**config.mk**
```make
export PLATFORM = ihp-sg13g2
export DESIGN_NAME = mem_arbiter
export DESIGN_NICKNAME = d
export VERILOG_FILES = /design/src/rtl/mem_pkg.sv /design/src/rtl/mem_arbiter.sv
export SDC_FILE = /design/constraint.sdc
export NUM_CORES = 1
export LEC_CHECK = 0
export BUFFER_PORTS_ARGS = -buffer_cell sg13g2_buf_4
export CAP_MARGIN = 20
export CORE_UTILIZATION = 47
export CTS_CLUSTER_DIAMETER = 150
export DETAILED_ROUTE_END_ITERATION = 10
export PLACE_DENSITY = 0.88
export RECOVER_POWER = 50
export SLEW_MARGIN = 0
export SYNTH_ARGS = -nofsm -noshare
export SYNTH_HDL_FRONTEND = slang
export SYNTH_SLANG_ARGS = --single-unit
```
**constraint.sdc**
```tcl
create_clock -name clk -period 1.3 [get_ports clk]
set_clock_uncertainty 0.1 [all_clocks]
set_input_delay 0.065 -clock clk [delete_from_list [all_inputs] [get_ports clk]]
set_output_delay 0.065 -clock clk [all_outputs]
set_load 0.01 [all_outputs]
```
**src/rtl/mem_pkg.sv**
```systemverilog
// ============================================================================
//  Module   : mem_pkg
//  Purpose  : Shared widths and enums for the line-memory arbiter.
//  Revision : 1.0
// ============================================================================
`default_nettype none

package mem_pkg;

  localparam int ADDR_W = 26;
  localparam int LINE_W = 128;

  typedef enum logic [1:0] {
    IDLE = 2'd0,
    BUSY = 2'd1,
    RESP = 2'd2
  } mem_state_t;

  typedef enum logic {
    OWN_IC = 1'b0,
    OWN_DC = 1'b1
  } mem_owner_t;

endpackage

`default_nettype wire

```
**src/rtl/mem_arbiter.sv**
```systemverilog
// ============================================================================
//  Module   : mem_arbiter
//  Purpose  : Round-robin icache/dcache line arbiter in front of a fixed
//             LATENCY-cycle line memory; one request in flight at a time.
//  Revision : 1.0
// ============================================================================
`default_nettype none

module mem_arbiter #(
  parameter int LATENCY = 4,
  parameter int ADDR_W  = mem_pkg::ADDR_W,
  parameter int LINE_W  = mem_pkg::LINE_W
) (
  input  logic              clk,
  input  logic              reset,
  input  logic              ic_req,
  input  logic [ADDR_W-1:0] ic_addr,
  output logic              ic_ready,
  output logic [LINE_W-1:0] ic_rdata,
  input  logic              dc_req,
  input  logic              dc_we,
  input  logic [ADDR_W-1:0] dc_addr,
  input  logic [LINE_W-1:0] dc_wdata,
  output logic              dc_ready,
  output logic [LINE_W-1:0] dc_rdata,
  output logic [ADDR_W-1:0] mem_raddr,
  output logic [ADDR_W-1:0] mem_waddr,
  output logic [LINE_W-1:0] mem_wdata,
  output logic              mem_we,
  input  logic [LINE_W-1:0] mem_rdata
);

  import mem_pkg::*;

  localparam int               c_CNT_W    = $clog2(LATENCY + 1);
  localparam logic [c_CNT_W-1:0] c_CNT_LOAD = c_CNT_W'(LATENCY - 1);
  localparam logic [c_CNT_W-1:0] c_CNT_ONE  = c_CNT_W'(1);

  mem_state_t          r_state;
  mem_owner_t          r_owner;
  mem_owner_t          r_last_grant;
  logic [c_CNT_W-1:0]  r_cnt;
  logic                r_we;
  logic [ADDR_W-1:0]   r_addr;
  logic [LINE_W-1:0]   r_wdata;
  logic                r_mem_we;
  logic                r_ic_ready;
  logic                r_dc_ready;
  logic [LINE_W-1:0]   r_ic_rdata;
  logic [LINE_W-1:0]   r_dc_rdata;

  logic                w_any_req;
  logic                w_grant_dc;
  mem_owner_t          w_grant_owner;
  logic                w_req_we;
  logic [ADDR_W-1:0]   w_req_addr;
  logic [LINE_W-1:0]   w_req_wdata;

  // On a tie the port that did not win last time is granted.
  assign w_any_req     = ic_req | dc_req;
  assign w_grant_dc    = dc_req & (~ic_req | (r_last_grant == OWN_IC));
  assign w_grant_owner = w_grant_dc ? OWN_DC : OWN_IC;
  assign w_req_we      = w_grant_dc & dc_we;
  assign w_req_addr    = w_grant_dc ? dc_addr : ic_addr;
  assign w_req_wdata   = w_grant_dc ? dc_wdata : '0;

  always_ff @(posedge clk) begin
    if (reset) begin
      r_state      <= IDLE;
      r_owner      <= OWN_IC;
      r_last_grant <= OWN_IC;
      r_cnt        <= '0;
      r_we         <= 1'b0;
      r_addr       <= '0;
      r_wdata      <= '0;
      r_mem_we     <= 1'b0;
      r_ic_ready   <= 1'b0;
      r_dc_ready   <= 1'b0;
      r_ic_rdata   <= '0;
      r_dc_rdata   <= '0;
    end else begin
      r_mem_we   <= 1'b0;
      r_ic_ready <= 1'b0;
      r_dc_ready <= 1'b0;
      case (r_state)
        IDLE: begin
          if (w_any_req) begin
            r_owner      <= w_grant_owner;
            r_last_grant <= w_grant_owner;
            r_we         <= w_req_we;
            r_addr       <= w_req_addr;
            r_wdata      <= w_req_wdata;
            r_cnt        <= c_CNT_LOAD;
            // Write enable is registered, so it is raised one edge ahead of the cnt==0 cycle.
            r_mem_we     <= w_req_we & (c_CNT_LOAD == '0);
            r_state      <= BUSY;
          end
        end
        BUSY: begin
          if (r_cnt == '0) begin
            if (!r_we) begin
              if (r_owner == OWN_DC) r_dc_rdata <= mem_rdata;
              else                   r_ic_rdata <= mem_rdata;
            end
            if (r_owner == OWN_DC) r_dc_ready <= 1'b1;
            else                   r_ic_ready <= 1'b1;
            r_state <= RESP;
          end else begin
            r_cnt    <= r_cnt - 1'b1;
            r_mem_we <= r_we & (r_cnt == c_CNT_ONE);
          end
        end
        RESP: begin
          r_state <= IDLE;
        end
        default: begin
          r_state <= IDLE;
        end
      endcase
    end
  end

  assign ic_ready  = r_ic_ready;
  assign ic_rdata  = r_ic_rdata;
  assign dc_ready  = r_dc_ready;
  assign dc_rdata  = r_dc_rdata;
  assign mem_raddr = r_addr;
  assign mem_waddr = r_addr;
  assign mem_wdata = r_wdata;
  assign mem_we    = r_mem_we;

endmodule

`default_nettype wire

```
==> results.sh, run 1 <==
export IMPL_status="complete, but fails checks"
export IMPL_violations="setup timing"
export IMPL_cp_cell_sequence="dlygate4sd3_1 -> buf_4 -> buf_2 -> buf_8 -> buf_1 -> buf_1 -> nor2b_1 -> mux2_1"
export IMPL_synth_area_sq_mm=0.03623
export IMPL_cpMostUsedCell="buf_1"
export IMPL_p_leak_nw=1826
export IMPL_cp_start_kind="input port"
export IMPL_yosys_area_top_type="dfrbpq_1"
export IMPL_fp_row_count=73
export IMPL_yosys_area_share_xor_xnor=0.0004007
export IMPL_netlist_top_cells_count="dfrbpq_1 (420), nor2b_1 (386), mux2_1 (256), inv_1 (156), o21ai_1 (156)"
export IMPL_fin_cells=3491
export IMPL_first_pass_iters=5
export IMPL_finalSetupViolCount=18
export IMPL_end_kind="register"
export IMPL_taps=0
export IMPL_synth_cells=1807
export IMPL_intPower_w=0.02812
export IMPL_period_needed_ns=1.375
export IMPL_avgSynthCellArea_sq_um=20.05
export IMPL_die_h_um=312.6
export IMPL_io_pins=752
export IMPL_ir_drop_mv=9.587
export IMPL_relSlewSlack=0.8937
export IMPL_synth_simple_gate_area_share=0.1478
export IMPL_hold_class="input port to register"
export IMPL_viasPerCell=6.656
export IMPL_grt_pass1_vias=21520
export IMPL_io_buffers=751
export IMPL_tightestPinTransition_ns=0.2666
export IMPL_initial_core_util=0.4740
export IMPL_cts_tree="done"
export IMPL_rsz0062_at_grt="yes"
export IMPL_vias=23240
export IMPL_period_share=1.058
export IMPL_numCtsBuffers=62
export IMPL_die_x_um=312.6
export IMPL_fmax_mhz=727.1
export IMPL_area_growth_pct=58.87
export IMPL_synth_area_leaders="dfrbpq_1 (57%), mux2_1 (13%), nor2b_1 (9.7%)"
export IMPL_critPathSlowestCell="dlygate4sd3_1"
export IMPL_ctsLongestPathBuffers=3
export IMPL_synth_top_area_share=0.5679
export IMPL_wl_per_cell_um=43.80
export IMPL_setup_slack_ns=-0.07537
export IMPL_drive_gt1_frac=0.1707
export IMPL_slew_violations=0
export IMPL_drv_fanout=0
export IMPL_synth_compound_area_frac=0.06230
export IMPL_clk_pin_slew_ns=0.03
export IMPL_grt_antenna_before_repair=1
export IMPL_drt_initial_drc_count=2931
export IMPL_p_sw_w=0.007323
export IMPL_grt_pass1_wl_mm=200.0
export IMPL_die_area_sq_mm=0.09774
export IMPL_route_detailed_drc=0
export IMPL_clkSinkCount=420
export IMPL_dp_final_hpwl_mm=88.63
export IMPL_critPathMaxFanout=7
export IMPL_core_area_sq_mm=0.07642
export IMPL_worst_setup_path_type="input port to register"
export IMPL_synth_seq_cells=420
export IMPL_clock_latency_ns=0.36
export IMPL_synth_comb_area_leader="simple AND/OR/NAND/NOR gates"
export IMPL_ant_nets=0
export IMPL_yosys_warnings=1
export IMPL_ys_types=28
export IMPL_synthMuxAreaShare=0.1282
export IMPL_synth_most_common_cell="dfrbpq_1"
export IMPL_worstPathArrival_ns=1.51
export IMPL_routed_wl_mm=152.9
export IMPL_cts_root_buffer="buf_8"
export IMPL_maxCapViolCount=0
export IMPL_worst_path_buf_inv=6
export IMPL_p_comb_frac=0.155
export IMPL_grt_max_degree=9
export IMPL_max_stage_delay_ns=0.36
export IMPL_ys_flop_type="dfrbpq_1"
export IMPL_powerDensity_mw_per_mm2=615.8
export IMPL_yosysSeqAreaShare=0.5679
export IMPL_cp_required_ns=1.43
export IMPL_grt_overflow=0
export IMPL_final_hold_viol_count=0
export IMPL_power_sequential_fraction=0.534
export IMPL_final_nets=3802
export IMPL_num_antenna_cells=0
export IMPL_pwr_share_clk=0.311
export IMPL_cts_max_level=3
export IMPL_hold_slack_ns=0.1576
export IMPL_swShare=0.2066
export IMPL_placed_cells=3091
export IMPL_gr_usage_all_layers=0.1858
export IMPL_gp_congestion=0.6176
export IMPL_critical_path_top_delay_family="buffers and inverters"
## routing by layer
metal	GRT usage	vias to the layer above	wire, um
Metal1	-	9374	-
Metal2	0.4915	11340	73640
Metal3	0.2288	2451	52400
Metal4	0.05613	74	26510
Metal5	0.0002100	-	368
## what timing repair did
item,CTS,global route
setup buffers,3,18
endpoints found under the setup margin,241,318
hold endpoints to repair,415,0
resized for setup,29,81
hold buffers,314,0
pin swaps,3,14
## layout make-up
cell class	count	area [sq um]
clock inverter	1	10.89
timing repair buffer	1392	18000
inverter	158	865.5
tie	420	3048
multi-input combinational	1035	12300
clock buffer	65	2752
fill	2608	18870
sequential	420	20580
## power by group through the flow
stage               Combinational (W)  Sequential (W)  Clock (W)
floorplan                     0.00208          0.0190          0
finish                        0.00549          0.0189     0.0110
detailed placement            0.00436          0.0190          0
CTS                           0.00513          0.0189     0.0105
global placement              0.00423          0.0190          0
global route                  0.00572          0.0190     0.0114
## placed cells by master (no fill, tap or decap), types with 62 or more instances in the layout
master	instances
buf_4	396
mux2_1	255
buf_16	74
dfrbpq_1	415
dlygate4sd2_1	75
buf_8	62
o21ai_1	156
tiehi	420
inv_1	155
buf_1	490
nor2b_1	386
dlygate4sd3_1	313
nand4_1	130
## metrics by stage
step	total power [W]	util	worst slack (ns)	instance area, sq um	setup TNS [ns]
after CTS	0.03455	0.7717	-0.02208	58970	-0.2432
final	0.03544	0.7531	-0.07537	57550	-0.4513
after global routing	0.03608	0.7531	-0.09719	57550	-2.146
after detailed placement	0.02337	0.6643	-0.1627	50770	-20.25
after floorplan	0.02109	-	0.06053	39270	0
after global placement	0.02320	0.6641	-0.1249	50750	-17.62
## state kept, by name (all words and copies together), names as in the netlist
| name | flops |
|---|---|
| dc_rdata | 128 |
| dc_ready | 1 |
| ic_rdata | 128 |
| ic_ready | 1 |
| mem_raddr | 26 |
| mem_wdata | 128 |
| mem_we | 1 |
| r_cnt | 3 |
| r_last_grant | 1 |
| r_state | 2 |
| r_we | 1 |
## worst register-to-register path: stages (launching register included)
cell	delay (ns)
dfrbpq_2	0.22
a21oi_2	0.10
buf_8	0.12
buf_1	0.10
buf_1	0.19
nand4_1	0.23
o21ai_1	0.11
## path summary, 6_finish.rpt
kind                                                  start                          end  slack (ns)  depth (start not counted)
worst max-delay path                                  reset   dc_rdata[124]$_SDFFE_PP0P_       -0.08                          8
worst min register to register  mem_wdata[125]$_SDFFE_PP0P_  mem_wdata[125]$_SDFFE_PP0P_        0.20                          2
worst max register to register    r_last_grant$_SDFFE_PP0P_   mem_wdata[30]$_SDFFE_PP0P_       -0.03                          6
worst min-delay path                           dc_wdata[59]   mem_wdata[59]$_SDFFE_PP0P_        0.16                          4
## cells by family (layout without fill, tap and decap cells)
family | after synthesis | count (layout)
XOR/XNOR | 1 | 1
multiplexers | 256 | 256
buffers and inverters | 351 | 1616
other | 1 | 420
AND/OR/NAND/NOR | 562 | 562
flip-flops | 420 | 420
AO/OA/AOI/OAI | 216 | 216
Note: power is estimated with default switching activity, not from simulation.
==> run 2, diff against run 1 <==
RECOVER_POWER = 100   (was 50)
==> run 2 against run 1 <==
The run still ends with setup timing unresolved. Hold slack improved by 0.0036 ns. Maximum frequency decreased by 1.3%. Global-route usage unchanged. Critical path type unchanged. Final cell count unchanged. Total power decreased by 0.17%. Setup slack got worse by 0.018 ns. Core utilization decreased by 0.39 points. Clock-buffer cell count unchanged. Design area decreased by 0.52%. Largest power group unchanged. Largest cell class unchanged. Critical path depth unchanged. Combinational power decreased by 1%.
==> results.sh, run 2 (same netlist as run 1, synthesis figures left out) <==
export IMPL_ant_nets=0
export IMPL_grt_max_degree=9
export IMPL_fin_cells=3491
export IMPL_vias=23210
export IMPL_placed_cells=3091
export IMPL_viasPerCell=6.648
export IMPL_cp_required_ns=1.43
export IMPL_worst_setup_path_type="input port to register"
export IMPL_maxCapViolCount=0
export IMPL_initial_core_util=0.4740
export IMPL_route_metal4_wl_mm=25.83
export IMPL_grt_pass1_wl_mm=200.0
export IMPL_cp_start_kind="input port"
export IMPL_status="complete, but fails checks"
export IMPL_cpMostUsedCell="buf_1"
export IMPL_drive_gt1_frac=0.1547
export IMPL_finalSetupViolCount=23
export IMPL_num_antenna_cells=0
export IMPL_drt_initial_drc_count=2994
export IMPL_p_leak_nw=1829
export IMPL_critPathCapture="dc_rdata[124]$_SDFFE_PP0P_"
export IMPL_powerDensity_mw_per_mm2=618.0
export IMPL_swShare=0.2071
export IMPL_io_buffers=751
export IMPL_num_fill_cells=2649
export IMPL_cts_max_level=3
export IMPL_ir_drop_mv=9.185
export IMPL_grt_antenna_before_repair=1
export IMPL_r2r_setup_slack_ns=-0.04
export IMPL_clkSinkCount=420
export IMPL_gr_usage_all_layers=0.1858
export IMPL_tightestPinTransition_ns=0.2740
export IMPL_placed_cell_area_sq_mm=0.05077
export IMPL_gp_congestion=0.6176
export IMPL_core_area_sq_mm=0.07642
export IMPL_clock_latency_ns=0.36
export IMPL_setup_slack_ns=-0.09303
export IMPL_crit_start="reset"
export IMPL_drv_fanout=0
export IMPL_die_x_um=312.6
export IMPL_final_cell_mix="buf_1 (531), tiehi (420), dfrbpq_1 (415), nor2b_1 (386), buf_4 (340)"
export IMPL_clk_pin_slew_ns=0.03
export IMPL_worst_path_stages=8
export IMPL_worstPathArrival_ns=1.53
export IMPL_finalSetupTns_ns=-0.5611
export IMPL_fp_row_count=73
export IMPL_timing_rr_end="mem_wdata[65]$_SDFFE_PP0P_"
export IMPL_end_kind="register"
export IMPL_numCtsBuffers=62
export IMPL_final_common_cell="buf_1"
export IMPL_cts_tree="done"
export IMPL_slew_violations=0
export IMPL_p_sw_w=0.007329
export IMPL_cp_cell_sequence="dlygate4sd3_1 -> buf_4 -> buf_2 -> buf_8 -> buf_1 -> buf_1 -> nor2b_1 -> mux2_1"
export IMPL_final_hold_viol_count=0
export IMPL_critPathMaxFanout=7
export IMPL_io_pins=752
export IMPL_regToRegStartpoint="r_last_grant$_SDFFE_PP0P_"
export IMPL_metal3_length_mm=52.37
export IMPL_wl_per_cell_um=43.83
export IMPL_p_comb_frac=0.153
export IMPL_routed_wl_mm=153.0
export IMPL_hold_class="input port to register"
export IMPL_period_needed_ns=1.393
export IMPL_fin_util=0.7492
export IMPL_grt_overflow=0
export IMPL_rsz0062_at_grt="yes"
export IMPL_grt_pass1_vias=21520
export IMPL_critPathSlowestCell="dlygate4sd3_1"
export IMPL_area_growth_pct=58.05
export IMPL_intPower_w=0.02805
export IMPL_final_nets=3802
export IMPL_power_sequential_fraction=0.535
export IMPL_critical_path_top_delay_family="buffers and inverters"
export IMPL_die_h_um=312.6
export IMPL_design_area_sq_mm=0.05726
export IMPL_first_pass_iters=5
export IMPL_worst_path_buf_inv=6
export IMPL_route_detailed_drc=0
export IMPL_cts_root_buffer="buf_8"
export IMPL_taps=0
export IMPL_drt_metal2_wl_mm=74.30
export IMPL_pwr_share_clk=0.312
export IMPL_relSlewSlack=0.8907
export IMPL_dp_final_hpwl_mm=88.63
export IMPL_die_area_sq_mm=0.09774
export IMPL_violations="setup timing"
export IMPL_period_share=1.072
export IMPL_max_stage_delay_ns=0.36
export IMPL_worst_r2r_path_depth=6
export IMPL_fmax_mhz=717.9
export IMPL_ctsLongestPathBuffers=3
-- run 2: changes by cell type in the layout (fill, tap and decap cells not counted), sizes merged --
cell	before	now
dlygate4sd2	75	90
buf	1069	1054
-- run 2: power groups by stage --
| stage | clock [W] | combinational [W] | sequential [W] |
|---|---|---|---|
| after floorplan | 0 | 0.00208 | 0.0190 |
| after global placement | 0 | 0.00423 | 0.0190 |
| after detailed placement | 0 | 0.00436 | 0.0190 |
| after CTS | 0.0105 | 0.00513 | 0.0189 |
| after global routing | 0.0114 | 0.00565 | 0.0189 |
| final | 0.0110 | 0.00543 | 0.0189 |
-- run 2: repair_timing --
action                                 CTS  global route
endpoints found under the hold margin  415             0
setup endpoints to repair              241           318
pin swaps                                3            14
resized for setup                       29            81
setup buffers                            3            18
hold buffers                           314             0
cloned                                   0             0
-- run 2: final cells by class --
cell class,count,area [sq um],share of cell area
tie,420,3048,0.05324
clock inverter,1,10.89,0.0001901
inverter,158,865.5,0.01512
clock buffer,65,2752,0.04807
multi-input combinational,1035,12300,0.2148
timing repair buffer,1392,17700,0.3091
sequential,420,20580,0.3595
-- run 2: worst min-delay path: stages --
cell           delay (ns)
dlygate4sd3_1        0.36
buf_4                0.08
nand4_1              0.05
o21ai_1              0.04
-- run 2: per-layer routing --
metal	vias to the layer above	part of all wire	GRT usage
Metal2	11410	0.49	0.4915
Metal1	9376	-	-
Metal5	-	0.0033	0.0002100
Metal3	2333	0.34	0.2288
Metal4	87	0.17	0.05613
-- run 2: through the flow --
stage / hold WS, ns / setup slack, ns / power, W
after global placement: 0.1369 / -0.1249 / 0.02320
after global routing: 0.1258 / -0.09718 / 0.03600
after CTS: 0.1350 / -0.02208 / 0.03455
final: 0.1613 / -0.09303 / 0.03538
after detailed placement: 0.1392 / -0.1627 / 0.02337
after floorplan: 0.06993 / 0.06053 / 0.02109
-- run 2: worst min-delay path by stage --
stage               cells after the start                     endpoint     startpoint  slack [ns]
floorplan                               2  mem_wdata[112]$_SDFFE_PP0P_  dc_wdata[112]        0.07
global placement                        3   mem_wdata[19]$_SDFFE_PP0P_   dc_wdata[19]        0.14
detailed placement                      3   mem_wdata[41]$_SDFFE_PP0P_   dc_wdata[41]        0.14
CTS                                     4   mem_wdata[24]$_SDFFE_PP0P_   dc_wdata[24]        0.14
global route                            4   mem_wdata[59]$_SDFFE_PP0P_   dc_wdata[59]        0.13
finish                                  4   mem_wdata[59]$_SDFFE_PP0P_   dc_wdata[59]        0.16
==> run 3, diff against run 2 <==
CORE_UTILIZATION = 52   (was 47)
PLACE_DENSITY = 0.92   (was 0.88)
clock period = 1.4 ns   (was 1.3 ns; I/O delays follow)
==> run 3 against run 2 <==
The flow still finishes with violations (setup timing). Flip-flop and latch count did not move. Largest cell class unchanged. Final cell count fell by 1.2%. Critical endpoint is now mem_wdata[54]$_SDFFE_PP0P_. Wire length rose by 4.1%.
==> results.sh, run 3 (same netlist as run 1, synthesis figures left out) <==
export IMPL_intPower_w=0.02593
export IMPL_grtUsagemetal4=0.09360
export IMPL_maxCapViolCount=0
export IMPL_initial_core_util=0.5271
export IMPL_clkSinkCount=420
export IMPL_grt_pass1_wl_mm=211.5
export IMPL_end_kind="register"
export IMPL_hold_class="input port to register"
export IMPL_taps=0
export IMPL_gp_congestion=0.6212
export IMPL_hold_slack_ns=0.05794
export IMPL_die_h_um=299.0
export IMPL_critPathSlowestCell="dlygate4sd3_1"
export IMPL_grt_antenna_before_repair=2
export IMPL_numCtsBuffers=62
export IMPL_ctsLongestPathBuffers=3
export IMPL_timing_rr_end="mem_wdata[54]$_SDFFE_PP0P_"
export IMPL_tightestPinTransition_ns=0.3526
export IMPL_grt_overflow=0
export IMPL_vias=23690
export IMPL_gr_usage_all_layers=0.2176
export IMPL_period_share=1.067
export IMPL_design_area_sq_mm=0.05678
export IMPL_status="complete, but fails checks"
export IMPL_clk_pin_slew_ns=0.03
export IMPL_viasPerCell=6.867
export IMPL_final_nets=3759
export IMPL_ant_nets=0
export IMPL_final_cell_mix="buf_4 (483), buf_1 (424), tiehi (420), dfrbpq_1 (414), nor2b_1 (386)"
export IMPL_wl_per_cell_um=46.17
export IMPL_fp_row_count=69
export IMPL_finalSetupTns_ns=-0.3088
export IMPL_routed_wl_mm=159.3
export IMPL_hold_depth=4
export IMPL_busiest_layer="Metal2"
export IMPL_regToRegStartpoint="r_last_grant$_SDFFE_PP0P_"
export IMPL_clock_latency_ns=0.35
export IMPL_critPathMaxFanout=8
export IMPL_pwr_share_clk=0.315
export IMPL_cts_max_level=3
export IMPL_setup_slack_ns=-0.09393
export IMPL_fmax_mhz=669.4
export IMPL_cts_tree="done"
export IMPL_placed_cells=3059
export IMPL_slew_violations=0
export IMPL_cp_cell_sequence="dlygate4sd3_1 -> buf_4 -> or2_1 -> a21o_2 -> buf_8 -> buf_2 -> o21ai_1"
export IMPL_io_buffers=751
export IMPL_placed_cell_area_sq_mm=0.05026
export IMPL_ir_drop_mv=12.23
export IMPL_p_comb_frac=0.151
export IMPL_powerDensity_mw_per_mm2=579.6
export IMPL_worstPathArrival_ns=1.54
export IMPL_holdPathEnd="mem_raddr[2]$_SDFFE_PP0P_"
export IMPL_final_hold_viol_count=0
export IMPL_drt_initial_drc_count=3538
export IMPL_power_sequential_fraction=0.535
export IMPL_worst_setup_path_type="input port to register"
export IMPL_worst_r2r_path_depth=6
export IMPL_core_area_sq_mm=0.06873
export IMPL_max_stage_delay_ns=0.39
export IMPL_rsz0062_at_grt="yes"
export IMPL_drive_gt1_frac=0.1865
export IMPL_swShare=0.2119
export IMPL_num_fill_cells=1920
export IMPL_grtUsagemetal2=0.5684
export IMPL_hold_start="dc_addr[2]"
export IMPL_finalSetupViolCount=6
export IMPL_die_area_sq_mm=0.08937
export IMPL_violations="setup timing"
export IMPL_cp_start_kind="input port"
export IMPL_cts_root_buffer="buf_8"
export IMPL_io_pins=752
export IMPL_grtUsagemetal3=0.2509
export IMPL_relSlewSlack=0.8594
export IMPL_route_detailed_drc=0
export IMPL_grt_pass1_vias=21990
export IMPL_p_leak_nw=1408
export IMPL_final_common_cell="buf_4"
export IMPL_period_needed_ns=1.494
export IMPL_drv_fanout=0
export IMPL_first_pass_iters=5
export IMPL_fin_cells=3450
export IMPL_r2r_setup_slack_ns=-0.05
export IMPL_cp_required_ns=1.44
export IMPL_area_growth_pct=56.72
export IMPL_dp_final_hpwl_mm=89.04
export IMPL_p_sw_w=0.006975
export IMPL_die_x_um=299.0
export IMPL_grt_max_degree=9
run 3: timing repair:
| action | CTS | global route |
|---|---|---|
| gates cloned | 0 | 0 |
| setup buffers | 4 | 10 |
| setup endpoints to repair | 71 | 240 |
| hold buffers | 310 | 2 |
| pin swaps | 3 | 10 |
| gates resized for setup | 8 | 52 |
| hold endpoints to repair | 414 | 2 |
run 3: per-layer routing:
| layer | wire [um] | share of wire | up-vias |
|---|---|---|---|
| Metal4 | 31590 | 0.20 | 167 |
| Metal3 | 52650 | 0.33 | 2649 |
| Metal5 | 953 | 0.0060 | - |
| Metal2 | 74100 | 0.47 | 11600 |
| Metal1 | - | - | 9278 |
run 3: layout make-up:
type                       count  area (sq um)  share of cell area
antenna                        2         10.89           0.0001917
clock buffer                  65          2752             0.04848
clock inverter                 1         10.89           0.0001917
inverter                     158         863.7             0.01521
multi-input combinational   1035         12300              0.2166
sequential                   420         20590              0.3626
tie                          420          3048             0.05369
timing repair buffer        1349         17210              0.3030
run 3: how the worst max path moves through the flow:
stage / startpoint / end / slack, ns
final: ic_req / mem_wdata[54]$_SDFFE_PP0P_ / -0.09
after global routing: r_last_grant$_SDFFE_PP0P_ / mem_wdata[54]$_SDFFE_PP0P_ / -0.07
after CTS: r_cnt[0]$_SDFFE_PP0P_ / dc_rdata[87]$_SDFFE_PP0P_ / 0.01
after detailed placement: r_cnt[0]$_SDFFE_PP0P_ / ic_rdata[108]$_SDFFE_PP0P_ / -0.16
after global placement: r_cnt[0]$_SDFFE_PP0P_ / dc_rdata[94]$_SDFFE_PP0P_ / -0.02
after floorplan: r_cnt[2]$_SDFFE_PP0P_ / ic_rdata[100]$_SDFFE_PP0P_ / 0.16
run 3: through the flow:
stage | utilization | setup slack [ns] | total power (W)
6_report | 0.8261 | -0.09393 | 0.03291
5_1_grt | 0.8261 | -0.06843 | 0.03342
4_1_cts | 0.8460 | 0.01302 | 0.03199
3_5_place_dp | 0.7312 | -0.1643 | 0.02157
3_3_place_gp | 0.7311 | -0.02054 | 0.02141
2_1_floorplan | - | 0.1605 | 0.01959
run 3: worst max-delay path, delay by kind of cell:
family	cells	cell delay (ns)
buffers and inverters	4	0.76
AND/OR/NAND/NOR	1	0.15
AO/OA/AOI/OAI	2	0.55
run 3: power groups by stage:
| stage | logic, W | clock network (W) | registers [W] |
|---|---|---|---|
| after floorplan | 0.00193 | 0 | 0.0177 |
| after global placement | 0.00379 | 0 | 0.0176 |
| after detailed placement | 0.00392 | 0 | 0.0177 |
| after CTS | 0.00462 | 0.00983 | 0.0175 |
| after global routing | 0.00514 | 0.0107 | 0.0176 |
| final | 0.00496 | 0.0104 | 0.0176 |
